## src/rtl/vga_timing_pkg.sv

```systemverilog
// 640x480@60 Hz VGA timing constants and helpers, shared by the sync counter
// and the downstream draw blocks so visible-window limits live in one place.
package vga_timing_pkg;

  localparam int POS_W = 16;

  localparam int CLK_DIV_DEF     = 4;
  localparam int H_TOTAL_DEF     = 800;
  localparam int H_SYNC_DEF      = 96;
  localparam int H_VIS_START_DEF = 144;
  localparam int H_VIS_END_DEF   = 783;
  localparam int V_TOTAL_DEF     = 525;
  localparam int V_SYNC_DEF      = 2;
  localparam int V_VIS_START_DEF = 35;
  localparam int V_VIS_END_DEF   = 514;

  typedef logic [POS_W-1:0] pos_t;

  // Inclusive range test used for visible-window and shape limit compares.
  function automatic logic in_window(input pos_t pos, input pos_t lo, input pos_t hi);
    return (pos >= lo) && (pos <= hi);
  endfunction

endpackage

```

## src/rtl/vga_sync_counter_if.sv

```systemverilog
// Position/sync bundle between the VGA timing source (master) and consumers (slave).
interface vga_sync_counter_if;
  import vga_timing_pkg::*;

  logic en;
  logic pixel_tick;
  pos_t horizontal_actual_position;
  pos_t vertical_actual_position;
  logic hsync;
  logic vsync;
  logic video_on;
  logic frame_start;

  modport master (
    input  en,
    output pixel_tick,
    output horizontal_actual_position,
    output vertical_actual_position,
    output hsync,
    output vsync,
    output video_on,
    output frame_start
  );

  modport slave (
    output en,
    input  pixel_tick,
    input  horizontal_actual_position,
    input  vertical_actual_position,
    input  hsync,
    input  vsync,
    input  video_on,
    input  frame_start
  );

endinterface

```

## src/rtl/pixel_tick_gen.sv

```systemverilog
// Divides the system clock down to a pixel-rate enable; tick is combinational
// so users can apply it as a clock enable on the same edge.
module pixel_tick_gen #(
  parameter int CLK_DIV = 4
) (
  input  logic clk,
  input  logic rst,
  input  logic en,
  output logic tick
);

  localparam int DIV_W = (CLK_DIV > 1) ? $clog2(CLK_DIV) : 1;
  localparam logic [DIV_W-1:0] DIV_LAST = DIV_W'(CLK_DIV - 1);

  logic [DIV_W-1:0] div_cnt;

  always_ff @(posedge clk) begin
    if (rst) begin
      div_cnt <= '0;
    end else if (en) begin
      if (div_cnt == DIV_LAST) begin
        div_cnt <= '0;
      end else begin
        div_cnt <= div_cnt + 1'b1;
      end
    end
  end

  assign tick = en && (div_cnt == DIV_LAST);

endmodule

```

## src/rtl/vga_sync_counter.sv

```systemverilog
// VGA position counters with sync/visible decode; positions include sync and
// back porch, so the default visible window is (144,35)..(783,514).
module vga_sync_counter
  import vga_timing_pkg::*;
#(
  parameter int CLK_DIV     = CLK_DIV_DEF,
  parameter int H_TOTAL     = H_TOTAL_DEF,
  parameter int H_SYNC      = H_SYNC_DEF,
  parameter int H_VIS_START = H_VIS_START_DEF,
  parameter int H_VIS_END   = H_VIS_END_DEF,
  parameter int V_TOTAL     = V_TOTAL_DEF,
  parameter int V_SYNC      = V_SYNC_DEF,
  parameter int V_VIS_START = V_VIS_START_DEF,
  parameter int V_VIS_END   = V_VIS_END_DEF
) (
  input  logic               clk,
  input  logic               rst,
  vga_sync_counter_if.master bus
);

  localparam pos_t H_LAST = pos_t'(H_TOTAL - 1);
  localparam pos_t V_LAST = pos_t'(V_TOTAL - 1);

  logic tick;
  pos_t h_cnt;
  pos_t v_cnt;
  logic pixel_tick_q;
  logic frame_start_q;

  pixel_tick_gen #(
    .CLK_DIV (CLK_DIV)
  ) u_tick_gen (
    .clk  (clk),
    .rst  (rst),
    .en   (bus.en),
    .tick (tick)
  );

  // frame_start is set only by a counted wrap, never by reset exit.
  always_ff @(posedge clk) begin
    if (rst) begin
      h_cnt         <= '0;
      v_cnt         <= '0;
      pixel_tick_q  <= 1'b0;
      frame_start_q <= 1'b0;
    end else begin
      pixel_tick_q  <= tick;
      frame_start_q <= 1'b0;
      if (tick) begin
        if (h_cnt == H_LAST) begin
          h_cnt <= '0;
          if (v_cnt == V_LAST) begin
            v_cnt         <= '0;
            frame_start_q <= 1'b1;
          end else begin
            v_cnt <= v_cnt + 1'b1;
          end
        end else begin
          h_cnt <= h_cnt + 1'b1;
        end
      end
    end
  end

  // Decode straight off the counter registers so it aligns with the positions.
  assign bus.horizontal_actual_position = h_cnt;
  assign bus.vertical_actual_position   = v_cnt;
  assign bus.pixel_tick                 = pixel_tick_q;
  assign bus.frame_start                = frame_start_q;
  assign bus.hsync    = !(h_cnt < pos_t'(H_SYNC));
  assign bus.vsync    = !(v_cnt < pos_t'(V_SYNC));
  assign bus.video_on = in_window(h_cnt, pos_t'(H_VIS_START), pos_t'(H_VIS_END)) &&
                        in_window(v_cnt, pos_t'(V_VIS_START), pos_t'(V_VIS_END));

endmodule

```

## src/flat_wrapper.sv

```systemverilog
// flat-port wrapper written by rule: the top's interface ports become plain ports
module vga_sync_counter_flat import vga_timing_pkg::*;
#(
  parameter int CLK_DIV     = CLK_DIV_DEF,
  parameter int H_TOTAL     = H_TOTAL_DEF,
  parameter int H_SYNC      = H_SYNC_DEF,
  parameter int H_VIS_START = H_VIS_START_DEF,
  parameter int H_VIS_END   = H_VIS_END_DEF,
  parameter int V_TOTAL     = V_TOTAL_DEF,
  parameter int V_SYNC      = V_SYNC_DEF,
  parameter int V_VIS_START = V_VIS_START_DEF,
  parameter int V_VIS_END   = V_VIS_END_DEF
)
  (clk, rst, bus_en, bus_pixel_tick, bus_horizontal_actual_position, bus_vertical_actual_position, bus_hsync, bus_vsync, bus_video_on, bus_frame_start);
  vga_sync_counter_if bus_i ();
  input  logic clk;
  input  logic rst;
  input wire logic [$bits(bus_i.en)-1:0] bus_en;
  output wire logic [$bits(bus_i.pixel_tick)-1:0] bus_pixel_tick;
  output wire logic [$bits(bus_i.horizontal_actual_position)-1:0] bus_horizontal_actual_position;
  output wire logic [$bits(bus_i.vertical_actual_position)-1:0] bus_vertical_actual_position;
  output wire logic [$bits(bus_i.hsync)-1:0] bus_hsync;
  output wire logic [$bits(bus_i.vsync)-1:0] bus_vsync;
  output wire logic [$bits(bus_i.video_on)-1:0] bus_video_on;
  output wire logic [$bits(bus_i.frame_start)-1:0] bus_frame_start;
  assign bus_i.en = bus_en;
  assign bus_pixel_tick = bus_i.pixel_tick;
  assign bus_horizontal_actual_position = bus_i.horizontal_actual_position;
  assign bus_vertical_actual_position = bus_i.vertical_actual_position;
  assign bus_hsync = bus_i.hsync;
  assign bus_vsync = bus_i.vsync;
  assign bus_video_on = bus_i.video_on;
  assign bus_frame_start = bus_i.frame_start;
  vga_sync_counter #(.CLK_DIV(CLK_DIV), .H_TOTAL(H_TOTAL), .H_SYNC(H_SYNC), .H_VIS_START(H_VIS_START), .H_VIS_END(H_VIS_END), .V_TOTAL(V_TOTAL), .V_SYNC(V_SYNC), .V_VIS_START(V_VIS_START), .V_VIS_END(V_VIS_END)) u_core (.clk(clk), .rst(rst), .bus(bus_i));
endmodule
```

## config.mk

```make
export PLATFORM = asap7
export DESIGN_NAME = vga_sync_counter_flat
export DESIGN_NICKNAME = d
export VERILOG_FILES = /design/src/rtl/vga_timing_pkg.sv /design/src/rtl/vga_sync_counter_if.sv /design/src/rtl/pixel_tick_gen.sv /design/src/rtl/vga_sync_counter.sv /design/src/flat_wrapper.sv
export SDC_FILE = /design/constraint.sdc
export NUM_CORES = 1
export LEC_CHECK = 0
export BUFFER_PORTS_ARGS = -buffer_cell BUFx2_ASAP7_75t_R
export CORE_UTILIZATION = 40
export CORNER = TC
export DETAILED_ROUTE_END_ITERATION = 12
export GPL_TIMING_DRIVEN = 0
export SYNTH_ARGS = -nofsm -noshare
export SYNTH_HDL_FRONTEND = slang
export SYNTH_SLANG_ARGS = --single-unit
```

## constraint.sdc

```tcl
# times in ps, capacitances in fF
create_clock -name clk -period 340 [get_ports clk]
set_input_delay 17 -clock clk [delete_from_list [all_inputs] [get_ports clk]]
set_output_delay 17 -clock clk [all_outputs]
set_load 2 [all_outputs]
```

* Word level (Yosys, flattened, before mapping)
Cells that the tools add are included.
Storage, ports and cells: input port bits 3, flip-flop bits (word level) 36
Cells by class: muxes and demuxes 4, bitwise logic cells 2, equal/unequal tests 3, order comparisons 6, add/subtract/negate cells 3, reduce and logical (&&, ||, !) cells 8
Operators by type and width (number):
- 16-bit by 1-bit adder with 16-bit output, second input constant | 2
- 16-bit by 10-bit equality test with 1-bit output, second input constant | 2
- 16-bit by 10-bit less-or-equal comparator with 1-bit output, second input constant | 2
- 16-bit two-way mux | 2
- 16-bit by 6-bit greater-or-equal comparator with 1-bit output, second input constant | 1
- 16-bit by 8-bit greater-or-equal comparator with 1-bit output, second input constant | 1
- 16-bit by 2-bit < comparator with 1-bit output, second input constant | 1
- 16-bit by 7-bit < comparator with 1-bit output, second input constant | 1
- 1-bit logical AND | 4
- 3-bit OR reduction | 1
- 2-bit by 1-bit adder with 2-bit output, second input constant | 1
- 2-bit equality test, second input constant | 1
- 1-bit zero test | 2
- 2-bit two-way mux | 1
- 1-bit NOT | 2
- 2-bit AND reduction | 1
- 1-bit two-way mux | 1

* Depth between registers and ports, before layout
Gate-level depths: netlist of run 1.
word-level depth 4, gate-level depth with buffers 7

* Hierarchy
Synthesis of run 1 repeated with hierarchy kept, for this count alone.
Unflattened totals: cell total of the unflattened synthesis 233, area, all modules 28.693 um2
By module, submodules not included:
- vga_sync_counter | seq. area each 9.914 um2, area an instance 27.104 um2, cells each 223, times used 1
- pixel_tick_gen | seq. area each 0.583 um2, area an instance 1.589 um2, cells each 10, times used 1

* Worst setup path after synthesis of run 1
No wires, ideal clock.
kind reg-to-reg, start point reg u_core.h_cnt[1] (netlist: u_core.bus.horizontal_actual_position[1]), end point reg u_core.v_cnt[15] (netlist: u_core.bus.vertical_actual_position[15]), cell stages (with the launch flop) 8, setup time 21.2 ps, path slack 28.5 ps, data arrival time 290.2 ps, clock period less this slack 311.5 ps, cell sequence DFFHQNx1 OR3x1 OR4x1 BUFx3 OR5x1 BUFx2 OR4x1 OAI21x1
Between the ends: word-level cells in the longest chain between the ends 2
RTL lines:
- start, declared | line vga_sync_counter.sv:25 | pos_t h_cnt;
- start signal, assigned | line vga_sync_counter.sv:59 | h_cnt <= h_cnt + 1'b1;
- 16-bit by 10-bit equality test with 1-bit output | line vga_sync_counter.sv:50 | if (h_cnt == H_LAST) begin
- 2-bit AND reduction (no source line)
- end signal, assigned | line vga_sync_counter.sv:56 | v_cnt <= v_cnt + 1'b1;
- end, declared | line vga_sync_counter.sv:26 | pos_t v_cnt;
No other way between the ends. A chain may end at the register's enable or synchronous reset.

* Worst setup path after layout of run 1
start point reg u_core.v_cnt[0] (netlist: u_core.bus.vertical_actual_position[0]), end point out bus_video_on
Between the ends: word-level cells in the longest chain between the ends 3, elaborated cells on any way between the ends 4
RTL lines:
- 16-bit by 6-bit greater-or-equal comparator with 1-bit output or 16-bit by 10-bit less-or-equal comparator with 1-bit output (tied branches) | line vga_timing_pkg.sv:21 | return (pos >= lo) && (pos <= hi);
- 1-bit logical AND (*) | line vga_timing_pkg.sv:21
- 1-bit logical AND (*) | line vga_sync_counter.sv:72 | assign bus.video_on = in_window(h_cnt, pos_t'(H_VIS_START), pos_t'(H_VIS_END)) &&
- end, declared | line flat_wrapper.sv:24 | output wire logic [$bits(bus_i.video_on)-1:0] bus_video_on;
Mark *: on every way between the ends. The rest lies on a longest branch, timed or not.

==> flow_metrics.py, run 1 <==
metrics = {
    "outcome": {
        "outcome": "finished, final reports clean",
    },
    "critical_path": {
        "worstSetupStartpointType": "flop",
        "cp_slowest_cell": "DFFHQNx1_ASAP7_75t_R",
        "max_stage_delay_ps": 73,
        "cp_data_arrival_time_ps": 312,
        "crit_path_category": "reg -> out",
        "critical-path-top-cell-by-count": "AND4x1_ASAP7_75t_R",
        "crit_path_cell_trace": "OR2x2, AND4x1, AND4x1, AO21x1, AND5x1, BUFx3",
        "critical_path.max_fanout": 5,
        "critical_path.reg2reg.startpoint": "u_core.bus.horizontal_actual_position[1]",
        "end_kind": "output port",
        "startpoint": "u_core.bus.vertical_actual_position[0]",
        "critPathRequiredTime_ps": 323,
    },
    "drt": {
        "detail-route-antenna-nets": 0,
        "post-route-drc-count": 0,
        "wire_per_inst_um": 1.680,
        "dr.first_iter.drc_count": 12,
        "route.detailed.vias_per_inst": 6.363,
        "total_via_count_in_the_routed_design": 2246,
        "drtPass1Iterations": 4,
        "finalWirelength_um": 593,
    },
    "layout": {
        "drive_gt1_share_pct": 33.33,
        "layout-area-overhead-vs-synth_pct": 18.42,
        "final_nets": 296,
        "num_antenna_cells": 0,
    },
    "clock_tree": {
        "clock_pin_slew_of_the_registers_on_the_worst_case_setup_and_hold_paths_ps": 32,
        "cts_buffers": 5,
        "cts_tree": "done",
        "worst_skew_pair.late_latency_ps": 52,
        "root_buffer_cell": "BUFx2_ASAP7_75t_R",
        "htreeDepth": 2,
        "clock-sinks": 36,
        "cts_buffer_depth": 2,
    },
    "placed_design": {
        "routabilityCongestion": 0.5490,
        "detailed_place_hpwl_um": 425.2,
        "buffer_ports.inserted": 39,
        "preCtsSetupSlack_ps": 11.18,
    },
    "global_route": {
        "grt_pass1_vias": 2079,
        "pin_count_of_the_biggest_net_entering_global_routing": 11,
        "grt_first_pass_wirelength_um": 956,
        "grtUsageTotal_pct": 6.750,
        "globalRoute.totalOverflow": 0,
    },
    "timing": {
        "finalSetupViolations": 0,
        "finalCritPeriodShare_pct": 96.71,
        "max_slew_margin_pct": 76.09,
        "finalCriticalPeriod_ps": 328.8,
        "fin_tns_setup_ps": 0,
        "final.setup_skew_ps": 4.090,
        "final.hold.worst_slack_ps": 12.62,
        "grt_setup_unrepaired": "no",
        "hold_viol_final": 0,
        "timing_max_transition_violations_final": 0,
        "fmax_mhz": 3041,
        "final.setup.worst_slack_ps": 11.19,
        "worst_slew_pin_slew_ps": 76.50,
    },
    "floorplan": {
        "row_count": 31,
        "core_um2": 70.96,
        "floorplan.die.height_um": 10.54,
        "floorplan.die_area_um2": 111.2,
        "initial_core_util_pct": 41.16,
        "die_width_um": 10.54,
        "io_pins": 40,
    },
    "min_path": {
        "hold_path_startpoint": "rst",
        "hp-class": "in -> reg",
    },
    "logic_synthesis": {
        "synth_cells": 243,
        "syn-num-nets": 246,
        "ys_ff_latch": 36,
        "syn_area_um2": 29.20,
        "yosysUniqueCellTypes": 22,
        "synth_sequential_area_ratio_pct": 35.95,
        "syn_area_per_cell_um2": 0.1202,
        "yosys_warnings": 1,
    },
    "pwr": {
        "power.static_leakage_nw": 34.96,
        "power_density_nw_per_um2": 5434,
        "max-vdd-ir-drop_mv": 1.252,
    },
    "job": {
        "cap_violations": 0,
    },
}
critical path, delay by kind of cell (launching register included):
| family | cells | cell delay [ps] |
|---|---|---|
| buffers and inverters | 1 | 21 |
| and+or+nand+nor | 4 | 146 |
| AOI/OAI and AO/OA | 1 | 18 |
| DFF | 1 | 73 |
per-layer routing:
layer / up-vias / global-route usage, % / wire, um
M7: - / 0 / 0
M2: 1173 / 15.87 / 251
M5: 0 / 2.964 / 31
M6: 0 / 0 / 0
M3: 109 / 12.11 / 267
M1: 927 / - / -
M4: 37 / 2.154 / 42
cell type report:
class	instances	area [um^2]
fill	434	36.38
multi-input combinational	152	15.85
sequential	36	10.51
timing repair buffer	43	3.178
inverter	42	1.837
tap	62	1.808
buffer	13	1.035
clock buffer	5	0.3645
cell usage in the layout (no fill, tap or decap), types with 2 or more instances in the layout:
master	Yosys	routed
BUFx2_ASAP7_75t_R	8	52
INVx1_ASAP7_75t_R	42	42
DFFHQNx1_ASAP7_75t_R	36	35
OR4x1_ASAP7_75t_R	23	23
AND3x1_ASAP7_75t_R	16	16
OAI21x1_ASAP7_75t_R	15	15
NAND2x1_ASAP7_75t_R	12	12
AND2x2_ASAP7_75t_R	12	12
NOR2x1_ASAP7_75t_R	11	11
OR2x2_ASAP7_75t_R	10	10
BUFx3_ASAP7_75t_R	5	9
XNOR2x2_ASAP7_75t_R	9	9
AND4x1_ASAP7_75t_R	8	8
OR3x1_ASAP7_75t_R	8	8
OR5x1_ASAP7_75t_R	8	8
AO21x1_ASAP7_75t_R	7	7
AND5x1_ASAP7_75t_R	3	3
OA211x2_ASAP7_75t_R	3	3
NOR3x1_ASAP7_75t_R	3	3
AOI211x1_ASAP7_75t_R	2	2
state kept, by name, indices dropped and copies added, names as in the netlist:
signal,flops
u_core.bus.horizontal_actual_position,16
u_core.bus.frame_start,1
u_core.u_tick_gen.div_cnt,2
u_core.bus.pixel_tick,1
u_core.bus.vertical_actual_position,16
cell families after synthesis:
family	count (synthesis)	share of synthesized area, %
simple gates	115	38.09
buf+inv	55	9.785
flops	36	35.95
compound gates	28	11.23
xor+xnor	9	4.943
final timing paths:
path                            depth (start not counted)                                   endpoint  slack (ps)
worst max register to register                          7    u_core.bus.vertical_actual_position[10]          12
worst max-delay path                                    6                               bus_video_on          11
worst min-delay path                                    4  u_core.bus.horizontal_actual_position[13]          13
worst min register to register                          1    u_core.bus.vertical_actual_position[14]          67
power breakdown:
group	leakage [nW]	internal (mW)	switching, mW
Sequential	7.93	0.125	0.000661
Combinational	26.7	0.00341	0.00461
Clock	0.341	0.0152	0.0387
synthesized netlist by cell type:
cell type / n / area share [%]
AND3x1_ASAP7_75t_R: 16 / 4.8
AOI211x1_ASAP7_75t_R: 2 / 1.2
AO21x1_ASAP7_75t_R: 7 / 2.1
XNOR2x2_ASAP7_75t_R: 9 / 4.9
OA31x2_ASAP7_75t_R: 1 / 0.75
OAI21x1_ASAP7_75t_R: 15 / 6.0
DFFHQNx1_ASAP7_75t_R: 36 / 36
OR2x2_ASAP7_75t_R: 10 / 3.0
OR3x1_ASAP7_75t_R: 8 / 2.4
NOR3x1_ASAP7_75t_R: 3 / 1.6
OR5x1_ASAP7_75t_R: 8 / 3.2
AND2x2_ASAP7_75t_R: 12 / 3.6
NAND3x1_ASAP7_75t_R: 1 / 0.55
NOR2x1_ASAP7_75t_R: 11 / 3.3
OR4x1_ASAP7_75t_R: 23 / 8.0
BUFx3_ASAP7_75t_R: 5 / 1.5
OA211x2_ASAP7_75t_R: 3 / 1.2
AND4x1_ASAP7_75t_R: 8 / 2.8
BUFx2_ASAP7_75t_R: 8 / 2.0
INVx1_ASAP7_75t_R: 42 / 6.3
AND5x1_ASAP7_75t_R: 3 / 1.2
NAND2x1_ASAP7_75t_R: 12 / 3.6
per-stage QoR:
| stage | cells | cell area (um^2) | utilization [%] | power, mW |
|---|---|---|---|---|
| 5_1_grt | 353 | 34.58 | 48.74 | 0.1928 |
| 2_1_floorplan | 243 | 29.20 | - | 0.1373 |
| 6_report | 353 | 34.58 | 48.74 | 0.1879 |
| 4_1_cts | 350 | 34.29 | 48.33 | 0.1885 |
| 3_3_place_gp | 344 | 33.85 | 47.71 | 0.1392 |
| 3_5_place_dp | 344 | 33.85 | 47.71 | 0.1392 |
timing repair:
action,in CTS,in global routing
setup endpoints to repair,0,2
endpoints found under the hold margin,1,1
setup buffers,0,2
resized for setup,0,3
hold buffers,1,1
Note: power is estimated with default switching activity, not from simulation.
==> run 2: changes to the inputs <==
--- a/config.mk
+++ b/config.mk
@@ -10,6 +10,7 @@
 export CORNER = TC
 export DETAILED_ROUTE_END_ITERATION = 12
 export GPL_TIMING_DRIVEN = 0
+export REMOVE_ABC_BUFFERS = 1
 export SYNTH_ARGS = -nofsm -noshare
 export SYNTH_HDL_FRONTEND = slang
 export SYNTH_SLANG_ARGS = --single-unit
==> run 2 against run 1 <==
Non-clock buffer count fell by 15. Fmax fell by 0.83%. Cell count fell by 3.1%. Design area fell by 2.0%. First-iteration DRC count rose by 100%. Clock power rose by 25%. Critical path depth did not move. Clock-buffer cell count rose by 3. Die area did not move. Combinational power fell by 12%. Register-to-register slack got worse by 3 ps. Worst setup slack got worse by 2.7 ps.
==> flow_metrics.py, run 2 (synthesized netlist as in run 1, its figures left out) <==
metrics = {
    "global_route": {
        "pin_count_of_the_biggest_net_entering_global_routing": 26,
        "grt_pass1_vias": 2105,
        "globalRoute.totalOverflow": 0,
        "grtUsageTotal_pct": 6.499,
        "grt_first_pass_wirelength_um": 944,
    },
    "timing": {
        "max_slew_margin_pct": 59.53,
        "hold_viol_final": 0,
        "finalCritPeriodShare_pct": 97.51,
        "finalSetupViolations": 0,
        "timing_max_transition_violations_final": 0,
        "grt_setup_unrepaired": "no",
        "fmax_mhz": 3016,
        "final.setup.worst_slack_ps": 8.450,
        "finalCriticalPeriod_ps": 331.5,
        "worst_slew_pin_slew_ps": 129.5,
        "final.setup_skew_ps": 4.423,
    },
    "min_path": {
        "hp-class": "in -> reg",
        "worst_hold_path.num_cells": 2,
        "hold_path_startpoint": "rst",
        "whs_endpoint": "u_core.bus.pixel_tick",
    },
    "layout": {
        "drive_gt1_share_pct": 31.43,
        "most-common-layout-cells": "46 x BUFx2_ASAP7_75t_R, 42 x INVx1_ASAP7_75t_R, 35 x DFFHQNx1_ASAP7_75t_R",
        "final_common_cell": "BUFx2_ASAP7_75t_R",
        "finish.utilization_pct": 47.77,
        "filler_cells": 411,
        "num_antenna_cells": 0,
        "layout-area-overhead-vs-synth_pct": 16.07,
        "final_nets": 282,
        "multiInputGateArea_um2": 16.10,
        "seqCellArea_um2": 10.51,
    },
    "critical_path": {
        "crit_path_category": "reg -> out",
        "critical-path-top-cell-by-count": "AND4x1_ASAP7_75t_R",
        "end_kind": "output port",
        "cp_slowest_cell": "DFFHQNx2_ASAP7_75t_R",
        "worstSetupStartpointType": "flop",
        "crit_path_cell_trace": "OR2x6, AND4x1, AND4x1, AO21x1, AND5x1, BUFx3",
        "reg2reg_to": "u_core.bus.vertical_actual_position[15]",
        "reg2regPathDepth": 5,
        "critPathRequiredTime_ps": 323,
        "rrSetupSlack_ps": 9,
        "critical_path.reg2reg.startpoint": "u_core.bus.vertical_actual_position[3]",
        "max_stage_delay_ps": 78,
        "cp_data_arrival_time_ps": 315,
        "startpoint": "u_core.bus.vertical_actual_position[1]",
        "critical_path.max_fanout": 6,
    },
    "clock_tree": {
        "htreeDepth": 2,
        "clock-sinks": 36,
        "cts_buffer_depth": 2,
        "root_buffer_cell": "BUFx2_ASAP7_75t_R",
        "cts_tree": "done",
        "worst_skew_pair.late_latency_ps": 52,
        "cts_buffers": 5,
        "clock_pin_slew_of_the_registers_on_the_worst_case_setup_and_hold_paths_ps": 34,
    },
    "drt": {
        "finalWirelength_um": 570,
        "m4_length_um": 44,
        "detail-route-antenna-nets": 0,
        "m2_length_um": 233,
        "wire_per_inst_um": 1.667,
        "dr.first_iter.drc_count": 24,
        "post-route-drc-count": 0,
        "route.detailed.vias_per_inst": 6.591,
        "total_via_count_in_the_routed_design": 2254,
        "drtPass1Iterations": 2,
        "routed-wl-m3_um": 272,
    },
    "placed_design": {
        "buffer_ports.inserted": 39,
        "detailed_place_hpwl_um": 393.4,
        "routabilityCongestion": 0.5219,
        "preCtsSetupSlack_ps": -35.07,
    },
    "job": {
        "cap_violations": 0,
    },
    "floorplan": {
        "die_width_um": 10.54,
        "io_pins": 40,
        "core_um2": 70.96,
        "initial_core_util_pct": 41.16,
        "row_count": 31,
        "floorplan.die_area_um2": 111.2,
        "floorplan.die.height_um": 10.54,
    },
    "pwr": {
        "power_density_nw_per_um2": 5908,
        "max-vdd-ir-drop_mv": 1.448,
        "power.static_leakage_nw": 33.39,
    },
    "outcome": {
        "outcome": "finished, final reports clean",
    },
}
run 2: how the worst max path moves through the flow:
stage                                               to  slack (ps)  cells past startpoint
2_1_floorplan  u_core.bus.vertical_actual_position[10]          -8                      5
3_3_place_gp   u_core.bus.vertical_actual_position[10]         -35                      5
3_5_place_dp    u_core.bus.vertical_actual_position[8]         -35                      5
4_1_cts                                   bus_video_on           2                      6
5_1_grt                                   bus_video_on         0.8                      6
6_report                                  bus_video_on           8                      6
run 2: where the power goes:
part / internal, mW / leakage (nW) / switching [mW]
combinational: 0.00283 / 24.8 / 0.00418
sequential: 0.125 / 7.93 / 0.000652
clock: 0.0260 / 0.614 / 0.0413
run 2: what timing repair did:
| item | 4_1_cts | 5_1_grt |
|---|---|---|
| pin swaps | 1 | 2 |
| endpoints found under the setup margin | 13 | 5 |
| hold buffers | 0 | 1 |
| setup buffers | 0 | 1 |
| gates cloned | 1 | 0 |
| endpoints found under the hold margin | 0 | 1 |
| gates resized for setup | 3 | 3 |
run 2: critical path, delay by kind of cell (launching register included):
kind | cells | cell delay (ps)
AO/OA/AOI/OAI | 1 | 18
buffers and inverters | 1 | 21
flip-flops | 1 | 78
AND/OR/NAND/NOR | 4 | 144
run 2: per-stage QoR:
step	cell area, um^2	power (mW)	TNS (ps)	hold WS, ps	instances
floorplan	28.18	0.1357	-32.87	12.69	230
global placement	32.83	0.1384	-347.8	64.36	331
detailed placement	32.83	0.1384	-350.3	63.79	331
CTS	33.62	0.2011	0	1.271	340
global route	33.90	0.2044	0	12.17	342
finish	33.90	0.2003	0	10.42	342
run 2: layout make-up:
cell class / count / area share [%]
Tap cell: 62 / 5.333
Inverter: 42 / 5.419
Timing Repair Buffer: 41 / 8.903
Clock buffer: 8 / 1.849
Multi-Input combinational cell: 153 / 47.48
Sequential cell: 36 / 31.01
run 2: metal layers:
layer  track usage [%]  vias to the layer above  share of wire, %
M1                   -                      906                 -
M2               15.21                     1206                41
M3               12.34                      113                48
M4               2.045                       29               7.7
M5               2.090                        0               3.3
M6                   0                        0                 0
M7                   0                        -                 0
==> run 3: changes to the inputs <==
--- a/config.mk
+++ b/config.mk
@@ -6,6 +6,7 @@
 export NUM_CORES = 1
 export LEC_CHECK = 0
 export BUFFER_PORTS_ARGS = -buffer_cell BUFx2_ASAP7_75t_R
+export CORE_ASPECT_RATIO = 0.5
 export CORE_UTILIZATION = 40
 export CORNER = TC
 export DETAILED_ROUTE_END_ITERATION = 12
==> constraint.sdc (replaced) <==
# times in ps, capacitances in fF
create_clock -name clk -period 280 [get_ports clk]
set_input_delay 14 -clock clk [delete_from_list [all_inputs] [get_ports clk]]
set_output_delay 14 -clock clk [all_outputs]
set_load 2 [all_outputs]
==> run 3 against run 2 <==
Sequential share of layout area is 2.8 points lower. Clock power rose by 57%. Largest power group unchanged. Largest cell class unchanged. Flip-flop and latch count did not move. Cell count rose by 6.7%. Worst hold slack worse by 5.1 ps. Sequential power grew 22%. Critical path type unchanged. Routed wire length is 17% higher. The run now ends with setup timing unresolved. Die area is 1.9% higher. Clock-buffer cell count down 1. Utilization is 4.6 points higher. Via count up 11%.
==> flow_metrics.py, run 3 (synthesized netlist as in run 1, its figures left out) <==
metrics = {
    "clock_tree": {
        "htreeDepth": 2,
        "worst_skew_pair.late_latency_ps": 56,
        "clock-sinks": 36,
        "cts_buffers": 5,
        "cts_buffer_depth": 2,
        "clock_pin_slew_of_the_registers_on_the_worst_case_setup_and_hold_paths_ps": 23,
        "cts_tree": "done",
        "root_buffer_cell": "BUFx4_ASAP7_75t_R",
    },
    "min_path": {
        "hp-class": "in -> reg",
        "worst_hold_path.num_cells": 2,
        "hold_path_startpoint": "rst",
        "whs_endpoint": "u_core.bus.vertical_actual_position[11]",
    },
    "pwr": {
        "share_clk_of_total_power_pct": 39.4,
        "internal-power_uw": 208.0,
        "total_switching_power_uw": 60.02,
        "power_density_nw_per_um2": 7163,
        "power.static_leakage_nw": 42.62,
        "max-vdd-ir-drop_mv": 3.326,
        "sequentialPowerShare_pct": 57.3,
        "switching_share_pct": 22.39,
        "pwr-share-comb_pct": 3.3,
    },
    "floorplan": {
        "floorplan.die.height_um": 8.042,
        "die_width_um": 14.08,
        "initial_core_util_pct": 40.83,
        "core_um2": 71.53,
        "row_count": 22,
        "floorplan.die_area_um2": 113.3,
        "io_pins": 40,
    },
    "timing": {
        "finalSetupViolations": 14,
        "final.setup_skew_ps": 2.839,
        "final.hold.worst_slack_ps": 5.296,
        "finalCriticalPeriod_ps": 294.4,
        "final.setup.worst_slack_ps": -14.35,
        "timing_max_transition_violations_final": 0,
        "fin_tns_setup_ps": -63.29,
        "fmax_mhz": 3397,
        "hold_viol_final": 0,
        "grt_setup_unrepaired": "yes",
        "finalCritPeriodShare_pct": 105.1,
        "max_slew_margin_pct": 54.24,
        "worst_slew_pin_slew_ps": 146.4,
    },
    "drt": {
        "wire_per_inst_um": 1.822,
        "dr.first_iter.drc_count": 53,
        "post-route-drc-count": 0,
        "route.detailed.vias_per_inst": 6.866,
        "total_via_count_in_the_routed_design": 2506,
        "finalWirelength_um": 665,
        "drtPass1Iterations": 3,
        "detail-route-antenna-nets": 0,
    },
    "layout": {
        "filler_cells": 393,
        "most-common-layout-cells": "42 x INVx1_ASAP7_75t_R, 40 x BUFx2_ASAP7_75t_R, 40 x BUFx3_ASAP7_75t_R",
        "finish.utilization_pct": 52.32,
        "layout-area-overhead-vs-synth_pct": 28.16,
        "final_nets": 323,
        "drive_gt1_share_pct": 42.06,
        "num_antenna_cells": 0,
        "final_common_cell": "INVx1_ASAP7_75t_R",
    },
    "critical_path": {
        "critical_path.max_fanout": 2,
        "critPathRequiredTime_ps": 266,
        "critical_path.reg2reg.startpoint": "u_core.bus.horizontal_actual_position[3]",
        "rrSetupSlack_ps": -12,
        "reg2regPathDepth": 5,
        "worstSetupStartpointType": "flop",
        "cp_data_arrival_time_ps": 280,
        "end_kind": "output port",
        "reg2reg_to": "u_core.bus.vertical_actual_position[9]",
        "crit_path_category": "reg -> out",
    },
    "global_route": {
        "pin_count_of_the_biggest_net_entering_global_routing": 26,
        "grt_first_pass_wirelength_mm": 1.064,
        "grt_pass1_vias": 2276,
        "grtUsageTotal_pct": 7.196,
        "globalRoute.totalOverflow": 0,
    },
    "placed_design": {
        "detailed_place_hpwl_um": 408.4,
        "buffer_ports.inserted": 39,
        "routabilityCongestion": 0.5237,
    },
    "outcome": {
        "violations_in_the_final_reports": "setup timing",
        "outcome": "finished, violations left",
    },
    "job": {
        "cap_violations": 0,
    },
}
[run 3: cell types whose count changed in the layout (fill, tap and decap cells not counted), sizes merged]
cell / delta
INV: +1
OR4: +1
BUF: +38
OR5: +1
[run 3: worst max-delay path, cell delays in order, from the launching register on]
cell                  delay [ps]
DFFHQNx2_ASAP7_75t_R          61
OR2x2_ASAP7_75t_R             24
AND4x1_ASAP7_75t_R            34
AND4x1_ASAP7_75t_R            30
AO21x1_ASAP7_75t_R            16
AND5x1_ASAP7_75t_R            39
BUFx3_ASAP7_75t_R             21
[run 3: timing repair]
| item | 4_1_cts | 5_1_grt |
|---|---|---|
| gates resized for setup | 11 | 3 |
| cloned | 3 | 0 |
| pin swaps | 17 | 14 |
| setup buffers | 30 | 10 |
| setup endpoints to repair | 20 | 23 |
| hold buffers | 1 | 0 |
| endpoints found under the hold margin | 1 | 0 |
[run 3: final cells by class]
cell class / count / area (um^2) / area share [%]
inverter: 42 / 1.837 / 4.908
clock buffer: 7 / 0.7873 / 2.104
multi-input combinational: 155 / 16.39 / 43.79
sequential: 36 / 10.57 / 28.24
timing repair buffer: 80 / 6.488 / 17.34
clock inverter: 1 / 0.07290 / 0.1948
tap: 44 / 1.283 / 3.428
[run 3: through the flow]
| step | setup WS (ps) | cell area, um^2 | total power, mW | cells |
|---|---|---|---|---|
| after CTS | -15.59 | 36.42 | 0.2695 | 355 |
| final | -14.35 | 37.43 | 0.2681 | 365 |
| after global placement | -90.62 | 32.31 | 0.1681 | 313 |
| after floorplan | -67.76 | 28.18 | 0.1648 | 230 |
| after global routing | -23.48 | 37.43 | 0.2747 | 365 |
| after detailed placement | -93.17 | 32.31 | 0.1683 | 313 |
[run 3: worst max-delay path by stage]
stage | depth (start not counted) | endpoint | slack, ps | start
finish | 6 | bus_video_on | -14 | u_core.bus.vertical_actual_position[1]
global route | 6 | bus_video_on | -23 | u_core.bus.vertical_actual_position[1]
CTS | 6 | bus_video_on | -16 | u_core.bus.vertical_actual_position[1]
detailed placement | 5 | u_core.bus.vertical_actual_position[8] | -93 | u_core.bus.horizontal_actual_position[1]
global placement | 5 | u_core.bus.vertical_actual_position[10] | -91 | u_core.bus.horizontal_actual_position[1]
floorplan | 5 | u_core.bus.vertical_actual_position[10] | -68 | u_core.bus.horizontal_actual_position[1]
[run 3: power groups by stage]
stage,clock network [mW],registers [mW],logic [mW]
6_report,0.106,0.154,0.00886
4_1_cts,0.107,0.153,0.00888
3_5_place_dp,0,0.160,0.00855
5_1_grt,0.112,0.154,0.00933
3_3_place_gp,0,0.160,0.00835
2_1_floorplan,0,0.160,0.00511
[run 3: per-layer routing]
metal | up-vias | routed length (um) | GRT usage [%]
M7 | - | 0 | 0
M6 | 0 | 0 | 0
M5 | 0 | 20 | 2.155
M4 | 31 | 63 | 2.726
M3 | 142 | 297 | 12.97
M2 | 1338 | 283 | 17.42
M1 | 995 | - | -
